--- config.mk ---
export PLATFORM = ihp-sg13g2
export DESIGN_NAME = dmem_responder
export DESIGN_NICKNAME = d
export VERILOG_FILES = /design/src/rtl/dmem_responder.sv
export SDC_FILE = /design/constraint.sdc
export NUM_CORES = 2
export LEC_CHECK = 0
export CAP_MARGIN = 20
export CELL_PAD_IN_SITES_DETAIL_PLACEMENT = 0
export CELL_PAD_IN_SITES_GLOBAL_PLACEMENT = 1
export CORE_ASPECT_RATIO = 2
export CORE_MARGIN = 30
export CORE_UTILIZATION = 50
export DETAILED_ROUTE_END_ITERATION = 12
export DONT_BUFFER_PORTS = 1
export PLACE_DENSITY = 0.75
export SYNTH_ARGS = -nofsm -noshare
export SYNTH_HDL_FRONTEND = slang
export SYNTH_SLANG_ARGS = --single-unit
--- constraint.sdc ---
create_clock -name clk -period 6.3 [get_ports clk]
set_input_delay 0 -clock clk [delete_from_list [all_inputs] [get_ports clk]]
set_output_delay 0 -clock clk [all_outputs]
set_load 0.01 [all_outputs]
--- src/rtl/dmem_responder.sv ---
// Variable-latency data-memory target for the core's load/store port.
// Holds 2^DEPTH_LOG2 words, supports word and byte accesses, and flags out-of-range or misaligned addresses.
module dmem_responder #(
  parameter int DEPTH_LOG2  = 6,
  parameter int WAIT_CYCLES = 2
) (
  input  logic        clk,
  input  logic        reset,
  input  logic        req,
  input  logic        we,
  input  logic        byte_en,
  input  logic [31:0] addr,
  input  logic [31:0] wdata,
  output logic        ready,
  output logic [31:0] rdata,
  output logic        err,
  output logic        busy,
  output logic [1:0]  dbg_state
);

  // Handshake: the requester holds req (and its fields) until ready; the request is taken
  // only in IDLE, ready is a single-cycle strobe, and rdata/err stay put until the next response.

  localparam int WORDS = 1 << DEPTH_LOG2;
  localparam logic [3:0] CNT_LOAD = 4'((WAIT_CYCLES > 0) ? WAIT_CYCLES - 1 : 0);

  typedef enum logic [1:0] {
    S_IDLE = 2'd0,
    S_BUSY = 2'd1,
    S_RESP = 2'd2
  } state_t;

  state_t      r_state;
  state_t      w_next;
  logic [3:0]  r_cnt;
  logic [3:0]  w_cnt_next;
  logic        r_we;
  logic        r_byte_en;
  logic [31:0] r_addr;
  logic [31:0] r_wdata;
  logic [31:0] r_mem [WORDS];

  logic                  w_idle;
  logic                  w_we;
  logic                  w_byte_en;
  logic [31:0]           w_addr;
  logic [31:0]           w_wdata;
  logic [DEPTH_LOG2-1:0] w_idx;
  logic [1:0]            w_lane;
  logic                  w_fault;
  logic                  w_commit;
  logic [31:0]           w_word;
  logic [7:0]            w_lane_byte;

  // With zero wait states the access completes straight from IDLE, so use the live inputs there.
  assign w_idle    = (r_state == S_IDLE);
  assign w_we      = w_idle ? we      : r_we;
  assign w_byte_en = w_idle ? byte_en : r_byte_en;
  assign w_addr    = w_idle ? addr    : r_addr;
  assign w_wdata   = w_idle ? wdata   : r_wdata;

  assign w_idx       = w_addr[DEPTH_LOG2+1:2];
  assign w_lane      = w_addr[1:0];
  assign w_fault     = (|w_addr[31:DEPTH_LOG2+2]) || (!w_byte_en && (w_lane != 2'd0));
  assign w_word      = r_mem[w_idx];
  assign w_lane_byte = w_word[{w_lane, 3'b000} +: 8];
  assign w_commit    = (w_next == S_RESP) && !reset;

  always_comb begin
    w_next     = r_state;
    w_cnt_next = r_cnt;
    case (r_state)
      S_IDLE: begin
        if (req) begin
          if (WAIT_CYCLES == 0) begin
            w_next = S_RESP;
          end else begin
            w_next     = S_BUSY;
            w_cnt_next = CNT_LOAD;
          end
        end
      end
      S_BUSY: begin
        if (r_cnt == 4'd0) begin
          w_next = S_RESP;
        end else begin
          w_cnt_next = r_cnt - 4'd1;
        end
      end
      S_RESP:  w_next = S_IDLE;
      default: w_next = S_IDLE;
    endcase
  end

  always_ff @(posedge clk or posedge reset) begin
    if (reset) begin
      r_state   <= S_IDLE;
      r_cnt     <= 4'd0;
      r_we      <= 1'b0;
      r_byte_en <= 1'b0;
      r_addr    <= 32'd0;
      r_wdata   <= 32'd0;
      rdata     <= 32'd0;
      err       <= 1'b0;
    end else begin
      r_state <= w_next;
      r_cnt   <= w_cnt_next;
      if (w_idle && req) begin
        r_we      <= we;
        r_byte_en <= byte_en;
        r_addr    <= addr;
        r_wdata   <= wdata;
      end
      if (w_commit) begin
        err <= w_fault;
        if (w_fault || w_we) begin
          rdata <= 32'd0;
        end else if (w_byte_en) begin
          rdata <= {24'd0, w_lane_byte};
        end else begin
          rdata <= w_word;
        end
      end
    end
  end

  // Memory is deliberately not reset; a store aborted by reset never reaches this edge.
  always_ff @(posedge clk) begin
    if (w_commit && w_we && !w_fault) begin
      if (w_byte_en) begin
        r_mem[w_idx][{w_lane, 3'b000} +: 8] <= w_wdata[7:0];
      end else begin
        r_mem[w_idx] <= w_wdata;
      end
    end
  end

  assign ready     = (r_state == S_RESP);
  assign busy      = (r_state != S_IDLE);
  assign dbg_state = r_state;

endmodule

== Yosys cells after proc, flatten, opt, wreduce, memory -nomap -nowiden ==
Memories as Yosys holds them, arrays and structs flattened.
Index checks and enable logic that the tools add are counted.

* $add $sub $neg: 2
* Eq/ne operators: 5
* Shift operators: 3
* Multiplexer cells: 50
* Bitwise logic cells: 32
* Reduce and logical (&&, ||, !) cells: 17

{| class="wikitable"
|+ Operators by type and width
! kind !! number
|-
| $mux 32 || 5
|-
| $mux 1 || 39
|-
| $or 1x1->1 || 32
|-
| $shift 8x7->32 const A || 1
|-
| $shiftx 32x6->8 || 1
|-
| $shiftx 8x7->32 || 1
|-
| $reduce_or 24->1 || 1
|-
| $mux 4 || 2
|-
| $pmux 4 s2 || 1
|-
| $neg 5->7 || 1
|-
| $reduce_bool 2->1 || 3
|-
| $logic_and 1x1->1 || 5
|-
| $eq 2x2->1 const B || 2
|-
| $logic_not 4->1 || 1
|-
| $mux 2 || 2
|-
| $ne 2x2->1 const B || 2
|-
| $pmux 2 s2 || 1
|-
| $sub 4x1->4 const B || 1
|-
| $logic_not 1->1 || 3
|-
| $reduce_and 3->1 || 1
|-
| $eq 2x1->1 const B || 1
|-
| $logic_not 2->1 || 1
|-
| $logic_or 1x1->1 || 2
|}

* Flip-flop bits (word level): 105
* Bits in writable memories: 2048
* Input port bits: 69
* Output and inout bits: 37
* Logic and storage cells: 118
* Memories kept: 1

{| class="wikitable"
|+ Memories
! memory !! depth !! bits a word !! read ports !! clocked after Yosys merged registers in !! wr ports !! RTL line !! text
|-
| r_mem || 64 || 32 || 1 || 0 || 1 || 41 || <nowiki>logic [31:0] r_mem [WORDS];</nowiki>
|}

== Longest topological paths before layout ==
* Word-level depth: 10
* Mapped depth: 22
* Depth with buffers taken out: 11

== Least setup slack after synthesis ==
Ideal clock, no wire load.

* Kind: input port to flip-flop
* From: input reset
* To: memory r_mem[11][16]
* Library setup time: 120 ps
* Data arrival time: 2865 ps
* Data required time: 6180 ps
* Slack: 3314 ps
* Stages on the path: 14
* Path buffers: 7
* Cell sequence: inv_1 nand4_1 buf_4 nand2b_1 buf_4 nand2b_1 buf_4 buf_16 buf_8 nor3_2 buf_8 buf_16 nor2_1 a21oi_2

* Longest elaborated chain between the ends: 7
* Elaborated cells between the ends (all ways): 10
* Those cells by class: mux (5); bitwise (1); reduce/logical (4)

{| class="wikitable"
|+ RTL lines
! item !! RTL line !! text
|-
| from (decl) || 8 || <nowiki>input logic reset,</nowiki>
|-
| $logic_not 1->1 (no source line) (*) || -- ||
|-
| $logic_and 1x1->1 (*) || 67 || <nowiki>assign w_commit = (w_next == S_RESP) && !reset;</nowiki>
|-
| $logic_and 1x1->1 (*) (2 in a row) || 129 || <nowiki>if (w_commit && w_we && !w_fault) begin</nowiki>
|-
| $mux 1 || 129 ||
|-
| $mux 1 (implied by the code) or $mux 32 (tied branches) || 133, 131 ||
|-
| $mux 1 (no source line) or $or 1x1->1 (tied branches) || -- ||
|-
| to (decl) || 41 ||
|}

Every way passes the cells marked *; elsewhere a longest branch is shown, timed or not.

== Worst setup path in the final report ==
* From: register r_state[0] (netlist: dbg_state[0])
* To: register rdata[0]

* Longest elaborated chain between the ends: 7
* Elaborated cells between the ends (all ways): 20
* Those cells by class: eq/ne (2); shift (1); mux (8); reduce/logical (8); memory (1)

{| class="wikitable"
|+ RTL lines
! item !! RTL line !! text
|-
| from (decl) || 33 || <nowiki>state_t r_state;</nowiki>
|-
| from (signal assigned) || 106 || <nowiki>r_state <= w_next;</nowiki>
|-
| parallel branches: the longest is 7 deep, another holds $mem_v2 64x32 || -- ||
|-
| to (signal assigned) || 119 || <nowiki>rdata <= {24'd0, w_lane_byte};</nowiki>
|-
| to (signal assigned) || 121 || <nowiki>rdata <= w_word;</nowiki>
|-
| to (decl) || 15 || <nowiki>output logic [31:0] rdata,</nowiki>
|}

Several ways; the timed one is not identified.
A chain may end at the register's enable or synchronous reset.

==> impl_metrics.csv <==
group,metric,value,unit
outcome,status,"finished, violations left",
outcome,violations,"max-fanout violations",
power,peakVddDrop,9440,uV
sta,finalHoldViolations,0,
critical_path,end_kind,"register",
placed_design,hpwl,391000,um
critical_path,r2r_start,"dbg_state[0]$_DFF_PP0_",
sta,slew_headroom,0.506,
logic_synthesis,synth_most_common_cell,"dfrbpq_1",
sta,tns,0,ns
clock_network,htree_levels,6,
logic_synthesis,ys_warn_count,1,
final_layout,area_growth,11.5,%
logic_synthesis,ys_types,38,
routing,firstDrtPassIters,5,
sta,worst_slew_pin_slew,1.24,ns
critical_path,startpoint,"dbg_state[0]$_DFF_PP0_",
die,die_x,506,um
critical_path,crit_type,"register to register",
job,drv_cap,0,
sta,slew_viol_final,0,
routing,dr.first_iter.drc_count,6772,
logic_synthesis,yosysSeqAreaShare,0.530,
global_route,grt_antenna_before_repair,19,
final_layout,drive_above_1_share,0.102,
die,fp.coreArea,0.398,mm^2
global_route,grt_use_total,0.133,
clock_network,cts_setup_buffers,0,
clock_network,cts-buffers-inserted,343,
clock_network,clock-root-buffer,"buf_16",
placed_design,numPortBuffers,0,
logic_synthesis,synth_commonest_cells,"2153 x dfrbpq_1, 1573 x nor2_1, 1096 x a21oi_1, 988 x mux2_1, 596 x a22oi_1",
min_path,hold_start,"wdata[6]",
logic_synthesis,netlist_area,0.199,mm^2
clock_network,cts.hold.buffers_added,120,
die,initial_core_util,0.500,
routing,drt-wirelength-per-cell,41.1,um
final_layout,final_cell_area,0.222,mm^2
routing,vias,83700,
final_layout,fin_nets,12500,
die,io_pins,106,
critical_path,crit_path_max_fanout,8,
sta,rsz0062_at_grt,"false",
power,power.density,188,mW/mm^2
placed_design,dp_cells,12000,
routing,drc_errors,0,
global_route,grt_max_degree,36,
clock_network,clock_sinks,2153,
placed_design,place.gp.congestion,0.528,
sta,skew,0.0170,ns
logic_synthesis,yosysTopAreaCell,"dfrbpq_1",
clock_network,cts_buffer_depth,4,
routing,wl,513000,um
logic_synthesis,synth_cells,9806,
die,taps,0,
power,leakage,12400,nW
sta,fin_crit,4.47,ns
logic_synthesis,synth.avg_cell_area,20.3,um^2
min_path,hold_path_class,"input port to register",
global_route,grt_pass1_wl,715000,um
clock_network,cts_resized,0,
sta,max_freq,224,MHz
clock_network,clk_latency,0.45,ns
clock_network,cts_tree,"done",
placed_design,place_area,0.202,mm^2
final_layout,instances_no_fill,12500,
logic_synthesis,ys_ff_latch,2153,
global_route,grt_overflow_total,0,
sta,drv_fanout,1,
sta,fin_crit_sh,0.710,
routing,postRouteAntennaNets,0,
critical_path,start_kind,"register",
global_route,grt_pass1_vias,81600,
sta,fin_hold_ws,0.185,ns
clock_network,clk_pin_slew,0.03,ns
sta,setup_violations,0,
die,die_h,952,um
die,die-area,0.482,mm^2
logic_synthesis,synth_ff_type,"dfrbpq_1",
routing,vias_per_cell,6.70,
logic_synthesis,yosysTopAreaCellShare,0.530,
die,rows,236,
logic_synthesis,synthTopCellsByArea,"dfrbpq_1 53%, mux2_1 9.0%, nor2_1 5.7%",
critical_path,cp.arrival,4.80,ns
critical_path,required,6.63,ns
[flip-flops by register name, summed over array words and instances (netlist names)]
| signal | cells |
|---|---|
| dbg_state | 2 |
| err | 1 |
| r_addr | 32 |
| r_byte_en | 1 |
| r_cnt | 4 |
| r_mem | 2048 |
| r_wdata | 32 |
| r_we | 1 |
| rdata | 32 |
[where the power goes]
part	switching [W]	internal (W)
clock network	0.00451	0.00908
logic	0.00707	0.00210
registers	0.000118	0.0188
[kinds of logic (layout without fill, tap and decap cells)]
kind of cell,count (synthesis),in the layout,share of synthesized area
AND/OR/NAND/NOR,2820,2820,0.126
AO/OA/AOI/OAI,2589,2589,0.144
flip-flops,2153,2153,0.530
buffers and inverters,1255,1894,0.110
multiplexers,988,988,0.0901
other,1,2051,0.0000365
[critical path, stage by stage, from the launching register on]
cell and delay (ns):
dfrbpq_1 0.18, nor2_2 0.15, buf_1 0.25, buf_1 0.22, buf_1 0.23, mux2_1 0.24, buf_1 0.36, buf_1 0.42
buf_1 0.36, mux2_1 0.23, nand2_1 0.06, nand4_1 0.29, a22oi_1 0.32, nand4_1 0.55, a21oi_1 0.24, a21oi_1 0.11
a21o_1 0.12
[per-layer routing]
metal	GRT usage	vias up	wire (um)
Metal1	-	39500	-
Metal4	0.0145	92	39100
Metal2	0.324	40800	254000
Metal3	0.205	3384	219000
Metal5	0.000474	-	1260
[metrics by stage]
step / total power [W] / setup WS, ns / util
after floorplan: 0.0249 / 3.31 / -
after global placement: 0.0279 / 1.86 / 0.508
after detailed placement: 0.0279 / 1.92 / 0.508
after CTS: 0.0416 / 1.88 / 0.558
after global routing: 0.0427 / 1.65 / 0.558
final: 0.0417 / 1.83 / 0.558
[layout by cell type, fill, tap and decap left out, types with 20 or more instances in the layout]
cell type and instances:
and4_1 54, nor2_1 1573, inv_1 36, a21o_1 79, buf_2 28, nor3_2 241, nor3_1 28, tiehi 2048
a221oi_1 122, a22oi_1 596, or2_1 27, dlygate4sd3_1 121, nand3_1 260, nand2_1 227, buf_16 394, and3_1 68
a21oi_2 594, nand2b_1 74, nor2b_1 20, and2_1 51, buf_1 1309, nor4_1 30, mux2_1 988, a21oi_1 1096
dfrbpq_1 2153, o21ai_1 102, nand4_1 153
[area by class of cell]
cell class,instances,area (um^2)
inverters,38,216
diodes,3,16.3
multi-input cells,6397,71700
fillers,20900,176000
flip-flops and latches,2153,105000
repair buffers,1461,11800
clock inverters,1,5.44
tie cells,2048,14900
clock buffers,394,17900
[path summary, 6_finish.rpt]
path	endpoint	slack (ns)	depth (start not counted)
setup / recovery	rdata[0]$_DFFE_PP0P_	1.83	16
hold / removal	r_wdata[6]$_DFFE_PP0P_	0.19	2
setup reg to reg	rdata[0]$_DFFE_PP0P_	1.83	16
hold reg to reg	r_cnt[3]$_DFFE_PP0P_	0.29	1
max in group asynchronous	rdata[0]$_DFFE_PP0P_	4.11	9
min in group asynchronous	r_addr[12]$_DFFE_PP0P_	0.42	2
Power figures use the tool's default switching activity.
